===== config.mk =====
export PLATFORM = asap7
export DESIGN_NAME = br_redirect_ctrl
export DESIGN_NICKNAME = d
export VERILOG_FILES = /design/src/rtl/br_redirect_ctrl.sv
export SDC_FILE = /design/constraint.sdc
export NUM_CORES = 1
export LEC_CHECK = 0
export BUFFER_PORTS_ARGS = -buffer_cell BUFx2_ASAP7_75t_R
export CAP_MARGIN = 20
export CORE_MARGIN = 1.5
export CORE_UTILIZATION = 46
export CORNER = TC
export CTS_CLUSTER_DIAMETER = 50
export CTS_CLUSTER_SIZE = 16
export DETAILED_ROUTE_END_ITERATION = 8
export PLACE_DENSITY = 0.8
export SLEW_MARGIN = 20
export SYNTH_ARGS = -nofsm -noshare
export SYNTH_HDL_FRONTEND = slang
export SYNTH_SLANG_ARGS = --single-unit

===== constraint.sdc =====
# times in ps, capacitances in fF
create_clock -name clk -period 265 [get_ports clk]
set_clock_uncertainty 20 [all_clocks]
set_input_delay 53 -clock clk [delete_from_list [all_inputs] [get_ports clk]]
set_output_delay 53 -clock clk [all_outputs]
set_load 10 [all_outputs]

===== src/rtl/br_redirect_ctrl.sv =====
// br_redirect_ctrl: sequences one branch at a time from issue to resolution, turning taken outcomes into a fetch redirect plus flush window.
// Optional BR_STATS_EN adds branch/taken event counters.
module br_redirect_ctrl #(
    parameter int FLUSH_CYCLES = 2,
    parameter int BRSEL_WIDTH  = 4
) (
    input  logic                   clk,
    input  logic                   reset,
    input  logic                   ex_valid,
    input  logic [BRSEL_WIDTH-1:0] ex_brsel,
    input  logic [63:0]            ex_pc,
    output logic                   ex_ready,
    output logic                   br_exu_valid,
    input  logic                   br_taken,
    input  logic [63:0]            br_target,
    input  logic                   br_data_ok,
    output logic                   redirect_valid,
    output logic [63:0]            redirect_pc,
    input  logic                   redirect_ready,
    output logic                   flush,
    output logic                   busy
`ifdef BR_STATS_EN
    ,
    output logic [63:0]            stat_br_cnt,
    output logic [63:0]            stat_taken_cnt
`endif
);
    localparam logic [1:0] IDLE  = 2'd0;
    localparam logic [1:0] WAIT  = 2'd1;
    localparam logic [1:0] REDIR = 2'd2;
    localparam logic [1:0] FLUSH = 2'd3;
    localparam logic [3:0] FLUSH_LOAD = 4'(FLUSH_CYCLES == 0 ? 0 : FLUSH_CYCLES - 1);

    logic [1:0] state;
    logic [3:0] cnt;

    assign ex_ready       = state == IDLE;
    assign redirect_valid = state == REDIR;
    assign flush          = state == FLUSH;
    assign busy           = state != IDLE;

    // redirect_pc holds the issuing PC while waiting, then the resolved target
    always_ff @(posedge clk) begin
        if (reset) begin
            state        <= IDLE;
            cnt          <= 4'd0;
            br_exu_valid <= 1'b0;
            redirect_pc  <= 64'd0;
        end else begin
            br_exu_valid <= 1'b0;
            case (state)
                IDLE: if (ex_valid && |ex_brsel) begin
                    state        <= WAIT;
                    redirect_pc  <= ex_pc;
                    br_exu_valid <= 1'b1;
                end
                WAIT: if (br_data_ok) begin
                    state <= br_taken ? REDIR : IDLE;
                    if (br_taken) redirect_pc <= br_target;
                end
                REDIR: if (redirect_ready) begin
                    state <= FLUSH_CYCLES == 0 ? IDLE : FLUSH;
                    cnt   <= FLUSH_LOAD;
                end
                default: begin
                    cnt <= cnt == 4'd0 ? 4'd0 : cnt - 4'd1;
                    if (cnt == 4'd0) state <= IDLE;
                end
            endcase
        end
    end

`ifdef BR_STATS_EN
    always_ff @(posedge clk) begin
        if (reset) begin
            stat_br_cnt    <= 64'd0;
            stat_taken_cnt <= 64'd0;
        end else if (state == WAIT && br_data_ok) begin
            stat_br_cnt    <= stat_br_cnt + 64'd1;
            stat_taken_cnt <= stat_taken_cnt + {63'd0, br_taken};
        end
    end
`endif
endmodule


==> report_table.html, run 1 <==
<table>
<tr><th>Metric</th><th>Value</th></tr>
<tr><th colspan="2">Outcome</th></tr>
<tr><td>Result of the run</td><td>finished with violations</td></tr>
<tr><td>Violations in the final reports</td><td>setup timing</td></tr>
<tr><th colspan="2">Floorplan</th></tr>
<tr><td>Top-Level Pins</td><td>207</td></tr>
<tr><td>Vertical die dimension</td><td>14.9 µm</td></tr>
<tr><td>Core Box Area</td><td>between 100 and 150 µm²</td></tr>
<tr><td>Die Footprint</td><td>221 µm²</td></tr>
<tr><td>Starting utilization of the core area</td><td>0.471</td></tr>
<tr><td>Row cnt</td><td>43</td></tr>
<tr><td>Die width</td><td>14.9 µm</td></tr>
<tr><th colspan="2">Synth</th></tr>
<tr><td>Synthesis Warnings</td><td>1</td></tr>
<tr><td>Synth Register Bits</td><td>71</td></tr>
<tr><td>Syn Nets</td><td>624</td></tr>
<tr><td>Syn avg cell area</td><td>0.133 µm²</td></tr>
<tr><td>Distinct cell type count of the synthesized netlist</td><td>26</td></tr>
<tr><td>Mapped Cells</td><td>486</td></tr>
<tr><td>Netlist Area Pre-Place</td><td>roughly 65 µm²</td></tr>
<tr><td>Sequential cell area fraction in the yosys report</td><td>0.320</td></tr>
<tr><th colspan="2">Global route</th></tr>
<tr><td>Pin count of the biggest net entering global routing</td><td>39</td></tr>
<tr><td>Number of global-route vias before repair</td><td>5122</td></tr>
<tr><td>Grt total ovfl</td><td>0</td></tr>
<tr><td>Tot GR Track Use</td><td>0.0877</td></tr>
<tr><td>Wire length of the first global-routing pass</td><td>about 2600 µm</td></tr>
<tr><th colspan="2">Layout</th></tr>
<tr><td>Filler Cell Count</td><td>691</td></tr>
<tr><td>Commonest cells after routing, fill and taps aside</td><td>BUFx2_ASAP7_75t_R (204), INVx1_ASAP7_75t_R (72), DFFHQNx1_ASAP7_75t_R (70)</td></tr>
<tr><td>Most common cell after layout, fill and taps aside</td><td>BUFx2_ASAP7_75t_R</td></tr>
<tr><td>Number of standard cells in the final layout excluding fillers</td><td>roughly 790</td></tr>
<tr><td>Net count reported at finish</td><td>between 800 and 900</td></tr>
<tr><td>Fraction of layout cells with a size suffix above 1</td><td>0.587</td></tr>
<tr><td>Synthesis-to-layout area growth</td><td>34.5%</td></tr>
<tr><td>ANT cells</td><td>0</td></tr>
<tr><th colspan="2">Clocking</th></tr>
<tr><td>Count of clock tree sinks</td><td>71</td></tr>
<tr><td>TritonCTS clock tree</td><td>done</td></tr>
<tr><td>Htree depth</td><td>3</td></tr>
<tr><td>Root buf cell</td><td>BUFx4_ASAP7_75t_R</td></tr>
<tr><td>Clock input transition at the sequential cells of the worst setup and hold paths</td><td>21 ps</td></tr>
<tr><td>Max Buffers Root-to-Sink</td><td>2</td></tr>
<tr><td>Insertion delay of the later-clocked pin in the worst-skew pair</td><td>62 ps</td></tr>
<tr><td>Num CTS Buffers</td><td>9</td></tr>
<tr><th colspan="2">Critical path</th></tr>
<tr><td>Depth of the most critical reg-to-reg path</td><td>8</td></tr>
<tr><td>Critical path startpoint category</td><td>flop</td></tr>
<tr><td>Timing startpoint of the critical path</td><td>state[0]</td></tr>
<tr><td>Required time worst endpoint</td><td>just over 300 ps</td></tr>
<tr><td>End point of the critical path</td><td>redirect_pc[53]</td></tr>
<tr><td>Nature of the critical path endpoint</td><td>flop</td></tr>
<tr><td>Worst reg2reg path startpoint</td><td>state[0]</td></tr>
<tr><td>List of cells traversed by the critical path</td><td>BUFx3 &gt; INVx3 &gt; AND4x2 &gt; BUFx6f &gt; NOR2x2 &gt; BUFx6f &gt; BUFx6f &gt; OA21x2</td></tr>
<tr><td>Data arrival time of the critical path</td><td>321 ps</td></tr>
<tr><td>Maximum fanout along the worst path</td><td>7</td></tr>
<tr><td>Most frequent cell on the critical path</td><td>BUFx6f_ASAP7_75t_R</td></tr>
<tr><td>Critical Setup Path Class</td><td>reg2reg</td></tr>
<tr><td>Critical register-to-register path endpoint</td><td>redirect_pc[53]</td></tr>
<tr><td>Critical-path top delay cell</td><td>DFFHQNx1_ASAP7_75t_R</td></tr>
<tr><td>Reg2reg setup slack</td><td>-19 ps</td></tr>
<tr><td>Crit path largest cell delay</td><td>63 ps</td></tr>
<tr><th colspan="2">Timing</th></tr>
<tr><td>Tmin final</td><td>284 ps</td></tr>
<tr><td>Final critical-path setup slack</td><td>-18.6 ps</td></tr>
<tr><td>Transition at the pin with the smallest max-transition slack</td><td>79.2 ps</td></tr>
<tr><td>Share of the cycle needed by the critical path after routing</td><td>1.07</td></tr>
<tr><td>Fmax</td><td>3530 MHz</td></tr>
<tr><td>Max-slew headroom</td><td>0.753</td></tr>
<tr><td>Number of pins with negative max-slew slack in the final report</td><td>0</td></tr>
<tr><td>Hold Violations, Final</td><td>0</td></tr>
<tr><td>Setup repair after global routing missed its margin</td><td>yes</td></tr>
<tr><td>Setup violation total in the final timing report</td><td>68</td></tr>
<tr><th colspan="2">Route</th></tr>
<tr><td>DRT Pass-1 Iters</td><td>3</td></tr>
<tr><td>Average routed wire per standard cell</td><td>between 2 and 2.5 µm</td></tr>
<tr><td>Aggregate routed wire length</td><td>1760 µm</td></tr>
<tr><td>Via-to-Cell Ratio</td><td>6.94</td></tr>
<tr><td>Drc violations</td><td>0</td></tr>
<tr><td>Final antenna-violating net count</td><td>0</td></tr>
<tr><td>Via count</td><td>about 5500</td></tr>
<tr><td>DRC violation total after the first TritonRoute iteration</td><td>60</td></tr>
<tr><th colspan="2">Power</th></tr>
<tr><td>Worst ir drop on vdd</td><td>4460 µV</td></tr>
<tr><td>Total power density per cell area</td><td>12400 nW/µm²</td></tr>
<tr><td>Cell leakage power</td><td>81.3 nW</td></tr>
<tr><td>Total design power</td><td>~0.0011 W</td></tr>
<tr><th colspan="2">Min path</th></tr>
<tr><td>Classification of the worst-slack hold path</td><td>in2reg</td></tr>
<tr><th colspan="2">Placed design</th></tr>
<tr><td>Dpl hpwl</td><td>about 1300 µm</td></tr>
<tr><td>Routability cong.</td><td>roughly 0.59</td></tr>
<tr><td>Count of port buffers added during placement</td><td>just over 200</td></tr>
<tr><td>Number of cells after detailed placement</td><td>750</td></tr>
<tr><th colspan="2">Run</th></tr>
<tr><td>MaxCap Viol Count</td><td>0</td></tr>
</table>
-- worst max-delay path: cells and delay by family, from the launching register on --
| kind | cells | cell delay, ps |
|---|---|---|
| buffers and inverters | 5 | 106 |
| DFF | 1 | 63 |
| and+or+nand+nor | 2 | 62 |
| AOI/OAI and AO/OA | 1 | 23 |
-- routing by layer --
metal,up-vias,global-route usage,routed length [µm]
M1,2113,-,-
M2,2863,0.178,649
M3,379,0.172,811
M4,120,0.0386,185
M5,0,0.0408,116
M6,0,0,0
M7,-,0,0
-- per-stage QoR --
step	util	setup WS (ps)	setup TNS (ps)	cell area (µm²)	hold slack, ps
floorplan	-	-5.19	-254	64.7	27.7
global placement	0.580	1.85	0	79.7	39.6
detailed placement	0.580	-2.27	-32.7	79.7	40.7
CTS	0.600	-15.8	-803	82.4	2.54
global route	0.633	-23.7	-1298	86.9	0.867
finish	0.633	-18.6	-956	86.9	5.46
-- worst min-delay path by stage --
stage / startpoint / end / depth (start not counted)
after global placement: cnt[3] / cnt[3] / 2
after CTS: reset / cnt[1] / 3
after floorplan: reset / cnt[1] / 1
after global routing: reset / cnt[1] / 3
after detailed placement: cnt[3] / cnt[3] / 2
final: reset / cnt[1] / 3
-- power by group --
group | switching (W) | internal (W)
Combinational | 0.000285 | 0.000220
Sequential | 0.0000107 | 0.000368
Clock | 0.000104 | 0.0000921
-- Yosys cell counts --
| cell type | n | area share |
|---|---|---|
| OA21x2_ASAP7_75t_R | 66 | 0.10 |
| AND2x4_ASAP7_75t_R | 1 | 0.0023 |
| BUFx2_ASAP7_75t_R | 35 | 0.039 |
| AND3x1_ASAP7_75t_R | 65 | 0.088 |
| INVx3_ASAP7_75t_R | 1 | 0.0011 |
| AOI211x1_ASAP7_75t_R | 1 | 0.0027 |
| DFFHQNx1_ASAP7_75t_R | 71 | 0.32 |
| BUFx12f_ASAP7_75t_R | 6 | 0.024 |
| AND4x1_ASAP7_75t_R | 2 | 0.0032 |
| NAND2x1_ASAP7_75t_R | 3 | 0.0041 |
| OAI21x1_ASAP7_75t_R | 1 | 0.0018 |
| NOR2x1_ASAP7_75t_R | 2 | 0.0027 |
| OR4x1_ASAP7_75t_R | 3 | 0.0047 |
| BUFx3_ASAP7_75t_R | 2 | 0.0027 |
| AND2x2_ASAP7_75t_R | 4 | 0.0054 |
| NOR2x2_ASAP7_75t_R | 1 | 0.0023 |
| AO21x1_ASAP7_75t_R | 69 | 0.093 |
| AO221x1_ASAP7_75t_R | 1 | 0.0023 |
| OA31x2_ASAP7_75t_R | 64 | 0.22 |
| OR3x1_ASAP7_75t_R | 1 | 0.0014 |
| OA211x2_ASAP7_75t_R | 1 | 0.0018 |
| BUFx6f_ASAP7_75t_R | 7 | 0.016 |
| AOI21x1_ASAP7_75t_R | 2 | 0.0036 |
| AND3x4_ASAP7_75t_R | 1 | 0.0032 |
| AND4x2_ASAP7_75t_R | 1 | 0.0018 |
| INVx1_ASAP7_75t_R | 75 | 0.051 |
-- logic make-up after synthesis --
group,synth area share
buf+inv,0.134
compound gates,0.426
flops,0.320
simple gates,0.119
-- what timing repair did --
action	CTS	global route
hold endpoints to repair	2	0
hold buffers	1	0
resized for setup	26	55
gates cloned	0	13
endpoints found under the setup margin	4	70
pin swaps	1	10
setup buffers	3	9
-- final cells by class --
type | count | area (µm²) | area share
clock buffer | 14 | 1.46 | 0.0168
inverter | 76 | 3.44 | 0.0396
multi-input combinational | 289 | 35.4 | 0.407
sequential | 71 | 20.7 | 0.238
tap | 86 | 2.51 | 0.0288
timing repair buffer | 253 | 23.4 | 0.269
-- state kept, by name, summed over array words and instances (netlist names) --
register,cells
cnt,4
br_exu_valid,1
state,2
redirect_pc,64
(Power assumes the default switching activity.)
==> run 2, diff against run 1 <==
CELL_PAD_IN_SITES_DETAIL_PLACEMENT = 1   (was default)
CELL_PAD_IN_SITES_GLOBAL_PLACEMENT = 1   (was default)
CORE_UTILIZATION = 34   (was 46)
PLACE_DENSITY = default   (was 0.8)
PLACE_DENSITY_LB_ADDON = 0.1   (was default)
==> report_table.html, run 2 (same netlist as run 1, synthesis figures left out) <==
<table>
<tr><th>Metric</th><th>Value</th></tr>
<tr><th colspan="2">Floorplan</th></tr>
<tr><td>Top-Level Pins</td><td>207 (unchanged)</td></tr>
<tr><td>Starting utilization of the core area</td><td>0.348 (-0.123)</td></tr>
<tr><td>Core Box Area</td><td>186 µm² (+35%)</td></tr>
<tr><td>Row cnt</td><td>50 (+16%)</td></tr>
<tr><td>Die Footprint</td><td>282 µm² (+28%)</td></tr>
<tr><td>Die width</td><td>16.8 µm (+13%)</td></tr>
<tr><td>Vertical die dimension</td><td>16.8 µm (+13%)</td></tr>
<tr><th colspan="2">Timing</th></tr>
<tr><td>Max-slew headroom</td><td>0.769 (+0.0159)</td></tr>
<tr><td>Transition at the pin with the smallest max-transition slack</td><td>74.1 ps (-5.10 ps)</td></tr>
<tr><td>Setup violation total in the final timing report</td><td>68 (unchanged)</td></tr>
<tr><td>Hold Violations, Final</td><td>0 (unchanged)</td></tr>
<tr><td>Share of the cycle needed by the critical path after routing</td><td>1.12 (+0.0525)</td></tr>
<tr><td>Setup repair after global routing missed its margin</td><td>yes</td></tr>
<tr><td>Final critical-path setup slack</td><td>-32.5 ps (-13.9 ps)</td></tr>
<tr><td>Number of pins with negative max-slew slack in the final report</td><td>0 (unchanged)</td></tr>
<tr><td>Fmax</td><td>3360 MHz (-4.7%)</td></tr>
<tr><td>Tmin final</td><td>298 ps (+13.9 ps)</td></tr>
<tr><th colspan="2">Layout</th></tr>
<tr><td>Fraction of layout cells with a size suffix above 1</td><td>0.600 (+0.0125)</td></tr>
<tr><td>ANT cells</td><td>0 (unchanged)</td></tr>
<tr><td>Synthesis-to-layout area growth</td><td>43.2%</td></tr>
<tr><td>Biggest regs</td><td>redirect_pc x64, cnt x4, state x2</td></tr>
<tr><td>Net count reported at finish</td><td>859 (+2.5%)</td></tr>
<tr><td>Most common cell after layout, fill and taps aside</td><td>BUFx2_ASAP7_75t_R</td></tr>
<tr><td>Commonest cells after routing, fill and taps aside</td><td>BUFx2_ASAP7_75t_R (205), INVx1_ASAP7_75t_R (72), DFFHQNx1_ASAP7_75t_R (70)</td></tr>
<tr><td>Filler Cell Count</td><td>1264 (+83%)</td></tr>
<tr><td>Number of flip-flops in the largest register</td><td>64 (unchanged)</td></tr>
<tr><td>Largest Register</td><td>redirect_pc</td></tr>
<tr><td>Number of standard cells in the final layout excluding fillers</td><td>825 (+4.6%)</td></tr>
<tr><th colspan="2">Global route</th></tr>
<tr><td>Pin count of the biggest net entering global routing</td><td>48 (+23%)</td></tr>
<tr><td>Grt total ovfl</td><td>0 (unchanged)</td></tr>
<tr><td>Wire length of the first global-routing pass</td><td>3090 µm (+21%)</td></tr>
<tr><td>Number of global-route vias before repair</td><td>5551 (+8.4%)</td></tr>
<tr><td>Tot GR Track Use</td><td>0.0876 (about the same)</td></tr>
<tr><th colspan="2">Route</th></tr>
<tr><td>Drc violations</td><td>0 (unchanged)</td></tr>
<tr><td>Via-to-Cell Ratio</td><td>6.86 (-1.2%)</td></tr>
<tr><td>Via count</td><td>5656 (+3.3%)</td></tr>
<tr><td>Final antenna-violating net count</td><td>0 (unchanged)</td></tr>
<tr><td>Aggregate routed wire length</td><td>2140 µm (+21%)</td></tr>
<tr><td>DRC violation total after the first TritonRoute iteration</td><td>113 (+88%)</td></tr>
<tr><td>DRT Pass-1 Iters</td><td>4 (+1)</td></tr>
<tr><td>Average routed wire per standard cell</td><td>2.60 µm (+16%)</td></tr>
<tr><th colspan="2">Critical path</th></tr>
<tr><td>Critical-path top delay cell</td><td>DFFHQNx2_ASAP7_75t_R</td></tr>
<tr><td>Required time worst endpoint</td><td>192 ps (-110 ps)</td></tr>
<tr><td>Nature of the critical path endpoint</td><td>primary output</td></tr>
<tr><td>List of cells traversed by the critical path</td><td>BUFx6f &gt; BUFx16f &gt; INVx5 &gt; AND2x4 &gt; BUFx12f</td></tr>
<tr><td>Reg2reg setup slack</td><td>-29 ps (-11 ps)</td></tr>
<tr><td>Critical Setup Path Class</td><td>reg2out</td></tr>
<tr><td>Critical path startpoint category</td><td>flop</td></tr>
<tr><td>Data arrival time of the critical path</td><td>225 ps (-96 ps)</td></tr>
<tr><td>Crit path largest cell delay</td><td>68 ps (+4 ps)</td></tr>
<tr><td>Maximum fanout along the worst path</td><td>3 (-4)</td></tr>
<tr><th colspan="2">Power</th></tr>
<tr><td>Switching component of the power</td><td>0.000422 W (+5.6%)</td></tr>
<tr><td>Sequential group share of total power</td><td>0.317 (-0.034)</td></tr>
<tr><td>Total design power</td><td>0.00119 W (+11%)</td></tr>
<tr><td>Share of total power consumed by net switching</td><td>0.354 (-0.0166)</td></tr>
<tr><td>Cell leakage power</td><td>91.4 nW (+12%)</td></tr>
<tr><td>Worst ir drop on vdd</td><td>3700 µV (-17%)</td></tr>
<tr><td>Total power density per cell area</td><td>12900 nW/µm² (+3.8%)</td></tr>
<tr><td>Internal cell power</td><td>0.000771 W (+13%)</td></tr>
<tr><td>Combinational fraction of design power</td><td>0.457 (-0.011)</td></tr>
<tr><td>Clock network fraction of design power</td><td>0.226 (+0.044)</td></tr>
<tr><th colspan="2">Min path</th></tr>
<tr><td>Classification of the worst-slack hold path</td><td>in2reg</td></tr>
<tr><th colspan="2">Clocking</th></tr>
<tr><td>TritonCTS clock tree</td><td>done</td></tr>
<tr><td>Clock input transition at the sequential cells of the worst setup and hold paths</td><td>24 ps (+2 ps)</td></tr>
<tr><td>Root buf cell</td><td>BUFx4_ASAP7_75t_R</td></tr>
<tr><td>Htree depth</td><td>3 (unchanged)</td></tr>
<tr><td>Count of clock tree sinks</td><td>71 (unchanged)</td></tr>
<tr><td>Max Buffers Root-to-Sink</td><td>2 (unchanged)</td></tr>
<tr><td>Num CTS Buffers</td><td>9 (unchanged)</td></tr>
<tr><td>Insertion delay of the later-clocked pin in the worst-skew pair</td><td>63 ps (about the same)</td></tr>
<tr><th colspan="2">Run</th></tr>
<tr><td>MaxCap Viol Count</td><td>0 (unchanged)</td></tr>
<tr><th colspan="2">Placed design</th></tr>
<tr><td>Dpl hpwl</td><td>1400 µm (+10%)</td></tr>
<tr><td>Post-Place Worst Slack</td><td>-17.7 ps (-15.5 ps)</td></tr>
<tr><td>Routability cong.</td><td>0.543 (-7.3%)</td></tr>
<tr><td>Number of cells after detailed placement</td><td>766 (+2.1%)</td></tr>
<tr><td>Count of port buffers added during placement</td><td>206 (unchanged)</td></tr>
<tr><th colspan="2">Outcome</th></tr>
<tr><td>Result of the run</td><td>finished with violations</td></tr>
<tr><td>Violations in the final reports</td><td>setup timing</td></tr>
</table>
==> run 2: cell count changes in the layout (fill, tap and decap cells not counted) <==
| cell | before | now |
|---|---|---|
| BUFx10_ASAP7_75t_R | 1 | 4 |
| BUFx12f_ASAP7_75t_R | 14 | 22 |
| BUFx16f_ASAP7_75t_R | 1 | 5 |
| BUFx2_ASAP7_75t_R | 204 | 205 |
| BUFx24_ASAP7_75t_R | 0 | 2 |
| BUFx3_ASAP7_75t_R | 8 | 16 |
| BUFx4_ASAP7_75t_R | 10 | 9 |
| BUFx4f_ASAP7_75t_R | 7 | 5 |
| BUFx6f_ASAP7_75t_R | 21 | 19 |
| BUFx8_ASAP7_75t_R | 1 | 2 |
| INVx3_ASAP7_75t_R | 2 | 1 |
| INVx5_ASAP7_75t_R | 0 | 1 |
==> run 2: path summary, 6_finish.rpt <==
path	start	endpoint	cells past startpoint
max	state[1]	redirect_valid	5
min	ex_pc[24]	redirect_pc[24]	3
max reg2reg	state[1]	redirect_pc[54]	8
min reg2reg	cnt[3]	cnt[3]	2
==> run 2: layout make-up <==
| class | instances | area [µm²] | share of cell area |
|---|---|---|---|
| Multi-Input combinational cell | 289 | 35.4 | 0.383 |
| Clock buffer | 15 | 2.16 | 0.0233 |
| Sequential cell | 71 | 20.7 | 0.224 |
| Tap cell | 100 | 2.92 | 0.0315 |
| Inverter | 76 | 3.47 | 0.0375 |
| Timing Repair Buffer | 274 | 27.9 | 0.301 |
==> run 2: metrics by stage <==
| stage | setup TNS [ps] | cell area [µm²] | hold WS, ps | util |
|---|---|---|---|---|
| global route | -1925 | 92.6 | 3.40 | 0.498 |
| global placement | -620 | 80.3 | 41.1 | 0.432 |
| detailed placement | -703 | 80.3 | 42.6 | 0.432 |
| CTS | -2165 | 90.1 | 1.45 | 0.485 |
| finish | -1528 | 92.6 | 8.68 | 0.498 |
| floorplan | -254 | 64.7 | 27.7 | - |
==> run 2: power groups by stage <==
stage	combinational (W)	sequential (W)	clock, W
finish	0.000546	0.000378	0.000269
CTS	0.000527	0.000378	0.000273
floorplan	0.000369	0.000389	0
global route	0.000564	0.000379	0.000283
global placement	0.000462	0.000391	0
detailed placement	0.000464	0.000391	0
==> run 2: layer usage <==
layer / wire length, µm / share of wire / GRT usage / vias up
M1: - / - / - / 2156
M2: 848 / 0.40 / 0.186 / 3024
M3: 954 / 0.45 / 0.166 / 337
M4: 208 / 0.097 / 0.0414 / 139
M5: 131 / 0.061 / 0.0352 / 0
M6: 0 / 0 / 0 / 0
M7: 0 / 0 / 0 / -
==> run 2: timing repair <==
| item | 4_1_cts | 5_1_grt |
|---|---|---|
| setup endpoints to repair | 68 | 71 |
| setup buffers | 17 | 8 |
| pin swaps | 11 | 43 |
| endpoints found under the hold margin | 3 | 1 |
| gates resized for setup | 75 | 37 |
| hold buffers | 1 | 1 |
| cloned | 17 | 6 |
==> run 2: worst max-delay path: cells and delay by family (launching register included) <==
family	cells	cell delay [ps]
buffers and inverters	4	71
flip-flops	1	68
AND/OR/NAND/NOR	1	19
==> run 3, diff against run 2 <==
CORE_UTILIZATION = 35   (was 34)
clock period = 330 ps   (was 265 ps; I/O delays follow)
==> report_table.html, run 3 (same netlist as run 1, synthesis figures left out) <==
<table>
<tr><th>Metric</th><th>Value</th></tr>
<tr><th colspan="2">Outcome</th></tr>
<tr><td>Result of the run</td><td>finished, final reports clean</td></tr>
<tr><th colspan="2">Route</th></tr>
<tr><td>Aggregate routed wire length</td><td>1860 µm (-13%)</td></tr>
<tr><td>DRC violation total after the first TritonRoute iteration</td><td>76 (-33%)</td></tr>
<tr><td>Via count</td><td>5270 (-6.8%)</td></tr>
<tr><td>Drc violations</td><td>0 (unchanged)</td></tr>
<tr><td>DRT Pass-1 Iters</td><td>3 (-1)</td></tr>
<tr><td>Final antenna-violating net count</td><td>0 (unchanged)</td></tr>
<tr><td>Average routed wire per standard cell</td><td>2.40 µm (-7.8%)</td></tr>
<tr><td>Via-to-Cell Ratio</td><td>6.78 (-1.1%)</td></tr>
<tr><th colspan="2">Critical path</th></tr>
<tr><td>Critical Setup Path Class</td><td>reg2reg</td></tr>
<tr><td>Nature of the critical path endpoint</td><td>flop</td></tr>
<tr><td>Required time worst endpoint</td><td>361 ps (+169 ps)</td></tr>
<tr><td>Maximum fanout along the worst path</td><td>66 (+63)</td></tr>
<tr><td>Data arrival time of the critical path</td><td>352 ps (+127 ps)</td></tr>
<tr><td>Critical path startpoint category</td><td>flop</td></tr>
<tr><th colspan="2">Timing</th></tr>
<tr><td>Tmin final</td><td>321 ps</td></tr>
<tr><td>Setup repair after global routing missed its margin</td><td>no</td></tr>
<tr><td>Fmax</td><td>~3100 MHz</td></tr>
<tr><td>Share of the cycle needed by the critical path after routing</td><td>0.972</td></tr>
<tr><td>Hold Violations, Final</td><td>0 (unchanged)</td></tr>
<tr><td>Total Neg Setup Slack</td><td>0 ps (+1528 ps)</td></tr>
<tr><td>Setup violation total in the final timing report</td><td>0 (-100%)</td></tr>
<tr><td>Final critical-path setup slack</td><td>9.36 ps (+41.9 ps)</td></tr>
<tr><td>Transition at the pin with the smallest max-transition slack</td><td>122 ps (+47.6 ps)</td></tr>
<tr><td>Final Hold Slack</td><td>16.2 ps (+7.48 ps)</td></tr>
<tr><td>Number of pins with negative max-slew slack in the final report</td><td>0 (unchanged)</td></tr>
<tr><td>Max-slew headroom</td><td>0.620 (-0.149)</td></tr>
<tr><th colspan="2">Global route</th></tr>
<tr><td>Pin count of the biggest net entering global routing</td><td>67 (+40%)</td></tr>
<tr><td>Tot GR Track Use</td><td>0.0797 (-0.00790)</td></tr>
<tr><td>Number of global-route vias before repair</td><td>5117 (-7.8%)</td></tr>
<tr><td>Grt total ovfl</td><td>0 (unchanged)</td></tr>
<tr><td>Wire length of the first global-routing pass</td><td>2800 µm (-9.2%)</td></tr>
<tr><th colspan="2">Layout</th></tr>
<tr><td>Number of standard cells in the final layout excluding fillers</td><td>777 (-5.8%)</td></tr>
<tr><td>Filler Cell Count</td><td>1240 (-1.9%)</td></tr>
<tr><td>Fraction of layout cells with a size suffix above 1</td><td>0.567 (-0.0330)</td></tr>
<tr><td>Number of flip-flops in the largest register</td><td>64 (unchanged)</td></tr>
<tr><td>Most common cell after layout, fill and taps aside</td><td>BUFx2_ASAP7_75t_R</td></tr>
<tr><td>Synthesis-to-layout area growth</td><td>25.9%</td></tr>
<tr><td>Biggest regs</td><td>redirect_pc x64, cnt x4, state x2</td></tr>
<tr><td>Largest Register</td><td>redirect_pc</td></tr>
<tr><td>ANT cells</td><td>0 (unchanged)</td></tr>
<tr><td>Net count reported at finish</td><td>812 (-5.5%)</td></tr>
<tr><td>Commonest cells after routing, fill and taps aside</td><td>BUFx2_ASAP7_75t_R (206), INVx1_ASAP7_75t_R (74), DFFHQNx1_ASAP7_75t_R (70)</td></tr>
<tr><th colspan="2">Clocking</th></tr>
<tr><td>Insertion delay of the later-clocked pin in the worst-skew pair</td><td>63 ps (about the same)</td></tr>
<tr><td>Num CTS Buffers</td><td>9 (unchanged)</td></tr>
<tr><td>Max Buffers Root-to-Sink</td><td>2 (unchanged)</td></tr>
<tr><td>Root buf cell</td><td>BUFx4_ASAP7_75t_R</td></tr>
<tr><td>Count of clock tree sinks</td><td>71 (unchanged)</td></tr>
<tr><td>Htree depth</td><td>3 (unchanged)</td></tr>
<tr><td>TritonCTS clock tree</td><td>done</td></tr>
<tr><td>Clock input transition at the sequential cells of the worst setup and hold paths</td><td>24 ps (about the same)</td></tr>
<tr><th colspan="2">Power</th></tr>
<tr><td>Cell leakage power</td><td>69.1 nW (-24%)</td></tr>
<tr><td>Total design power</td><td>0.000858 W (-28%)</td></tr>
<tr><td>Total power density per cell area</td><td>10500 nW/µm² (-18%)</td></tr>
<tr><td>Worst ir drop on vdd</td><td>2620 µV (-29%)</td></tr>
<tr><th colspan="2">Floorplan</th></tr>
<tr><td>Core Box Area</td><td>179 µm² (-3.5%)</td></tr>
<tr><td>Top-Level Pins</td><td>207 (unchanged)</td></tr>
<tr><td>Die Footprint</td><td>275 µm² (-2.4%)</td></tr>
<tr><td>Row cnt</td><td>49 (-2.0%)</td></tr>
<tr><td>Vertical die dimension</td><td>16.6 µm (-1.2%)</td></tr>
<tr><td>Starting utilization of the core area</td><td>0.360 (+0.0127)</td></tr>
<tr><td>Die width</td><td>16.6 µm (-1.2%)</td></tr>
<tr><th colspan="2">Placed design</th></tr>
<tr><td>Number of cells after detailed placement</td><td>757 (-1.2%)</td></tr>
<tr><td>Routability cong.</td><td>0.556 (+2.4%)</td></tr>
<tr><td>Post-Place Worst Slack</td><td>19.5 ps (+37.2 ps)</td></tr>
<tr><td>Dpl hpwl</td><td>1370 µm (-1.8%)</td></tr>
<tr><td>Count of port buffers added during placement</td><td>206 (unchanged)</td></tr>
<tr><th colspan="2">Run</th></tr>
<tr><td>MaxCap Viol Count</td><td>0 (unchanged)</td></tr>
<tr><th colspan="2">Min path</th></tr>
<tr><td>Classification of the worst-slack hold path</td><td>in2reg</td></tr>
</table>
## run 3: cell count changes in the layout (fill, tap and decap cells not counted), moves of 2 or more
cell | previous run | this run
BUFx12f_ASAP7_75t_R | 22 | 1
BUFx16f_ASAP7_75t_R | 5 | 0
BUFx24_ASAP7_75t_R | 2 | 0
BUFx4_ASAP7_75t_R | 9 | 11
BUFx4f_ASAP7_75t_R | 5 | 2
BUFx6f_ASAP7_75t_R | 19 | 3
BUFx8_ASAP7_75t_R | 2 | 0
INVx1_ASAP7_75t_R | 72 | 74
## run 3: per-layer routing
layer,up-vias,routed length [µm],track usage
M6,0,0,0
M1,2063,-,-
M5,0,140,0.0410
M2,2769,729,0.168
M3,298,831,0.147
M7,-,0,0
M4,140,160,0.0347
## run 3: per-stage QoR
stage	utilization	area, µm²
2_1_floorplan	-	64.6
3_3_place_gp	0.440	78.9
3_5_place_dp	0.440	78.9
4_1_cts	0.452	81.1
5_1_grt	0.454	81.3
6_report	0.454	81.3
## run 3: where the power goes
part	total (W)	internal, W	switching (W)
registers	0.000303	0.000295	0.00000835
clock network	0.000190	0.0000994	0.0000903
logic	0.000365	0.000145	0.000220
## run 3: final cells by class
class	count	area, µm²	area share
multi-input combinational	289	35.2	0.433
sequential	71	20.7	0.255
timing repair buffer	227	17.3	0.213
tap	98	2.86	0.0351
clock buffer	15	1.79	0.0220
inverter	76	3.37	0.0414
clock inverter	1	0.0729	0.000896
## run 3: final timing paths
path	startpoint	end	slack, ps	depth (start not counted)
max	state[0]	redirect_pc[53]	9	6
min	reset	cnt[1]	16	3
max reg2reg	state[0]	redirect_pc[53]	9	6
min reg2reg	cnt[3]	cnt[3]	40	2
## run 3: critical path: stages (launching register included)
cell and delay, ps:
DFFHQNx1_ASAP7_75t_R 68, INVx3_ASAP7_75t_R 12, BUFx6f_ASAP7_75t_R 31, NAND2x1_ASAP7_75t_R 33
BUFx4_ASAP7_75t_R 57, AO21x1_ASAP7_75t_R 32, OA21x2_ASAP7_75t_R 22
## run 3: what timing repair did
| action | CTS | global route |
|---|---|---|
| endpoints found under the setup margin | 2 | 11 |
| gates cloned | 0 | 1 |
| gates resized for setup | 3 | 4 |
| setup buffers | 1 | 1 |
| hold buffers | 1 | 0 |
| endpoints found under the hold margin | 1 | 0 |
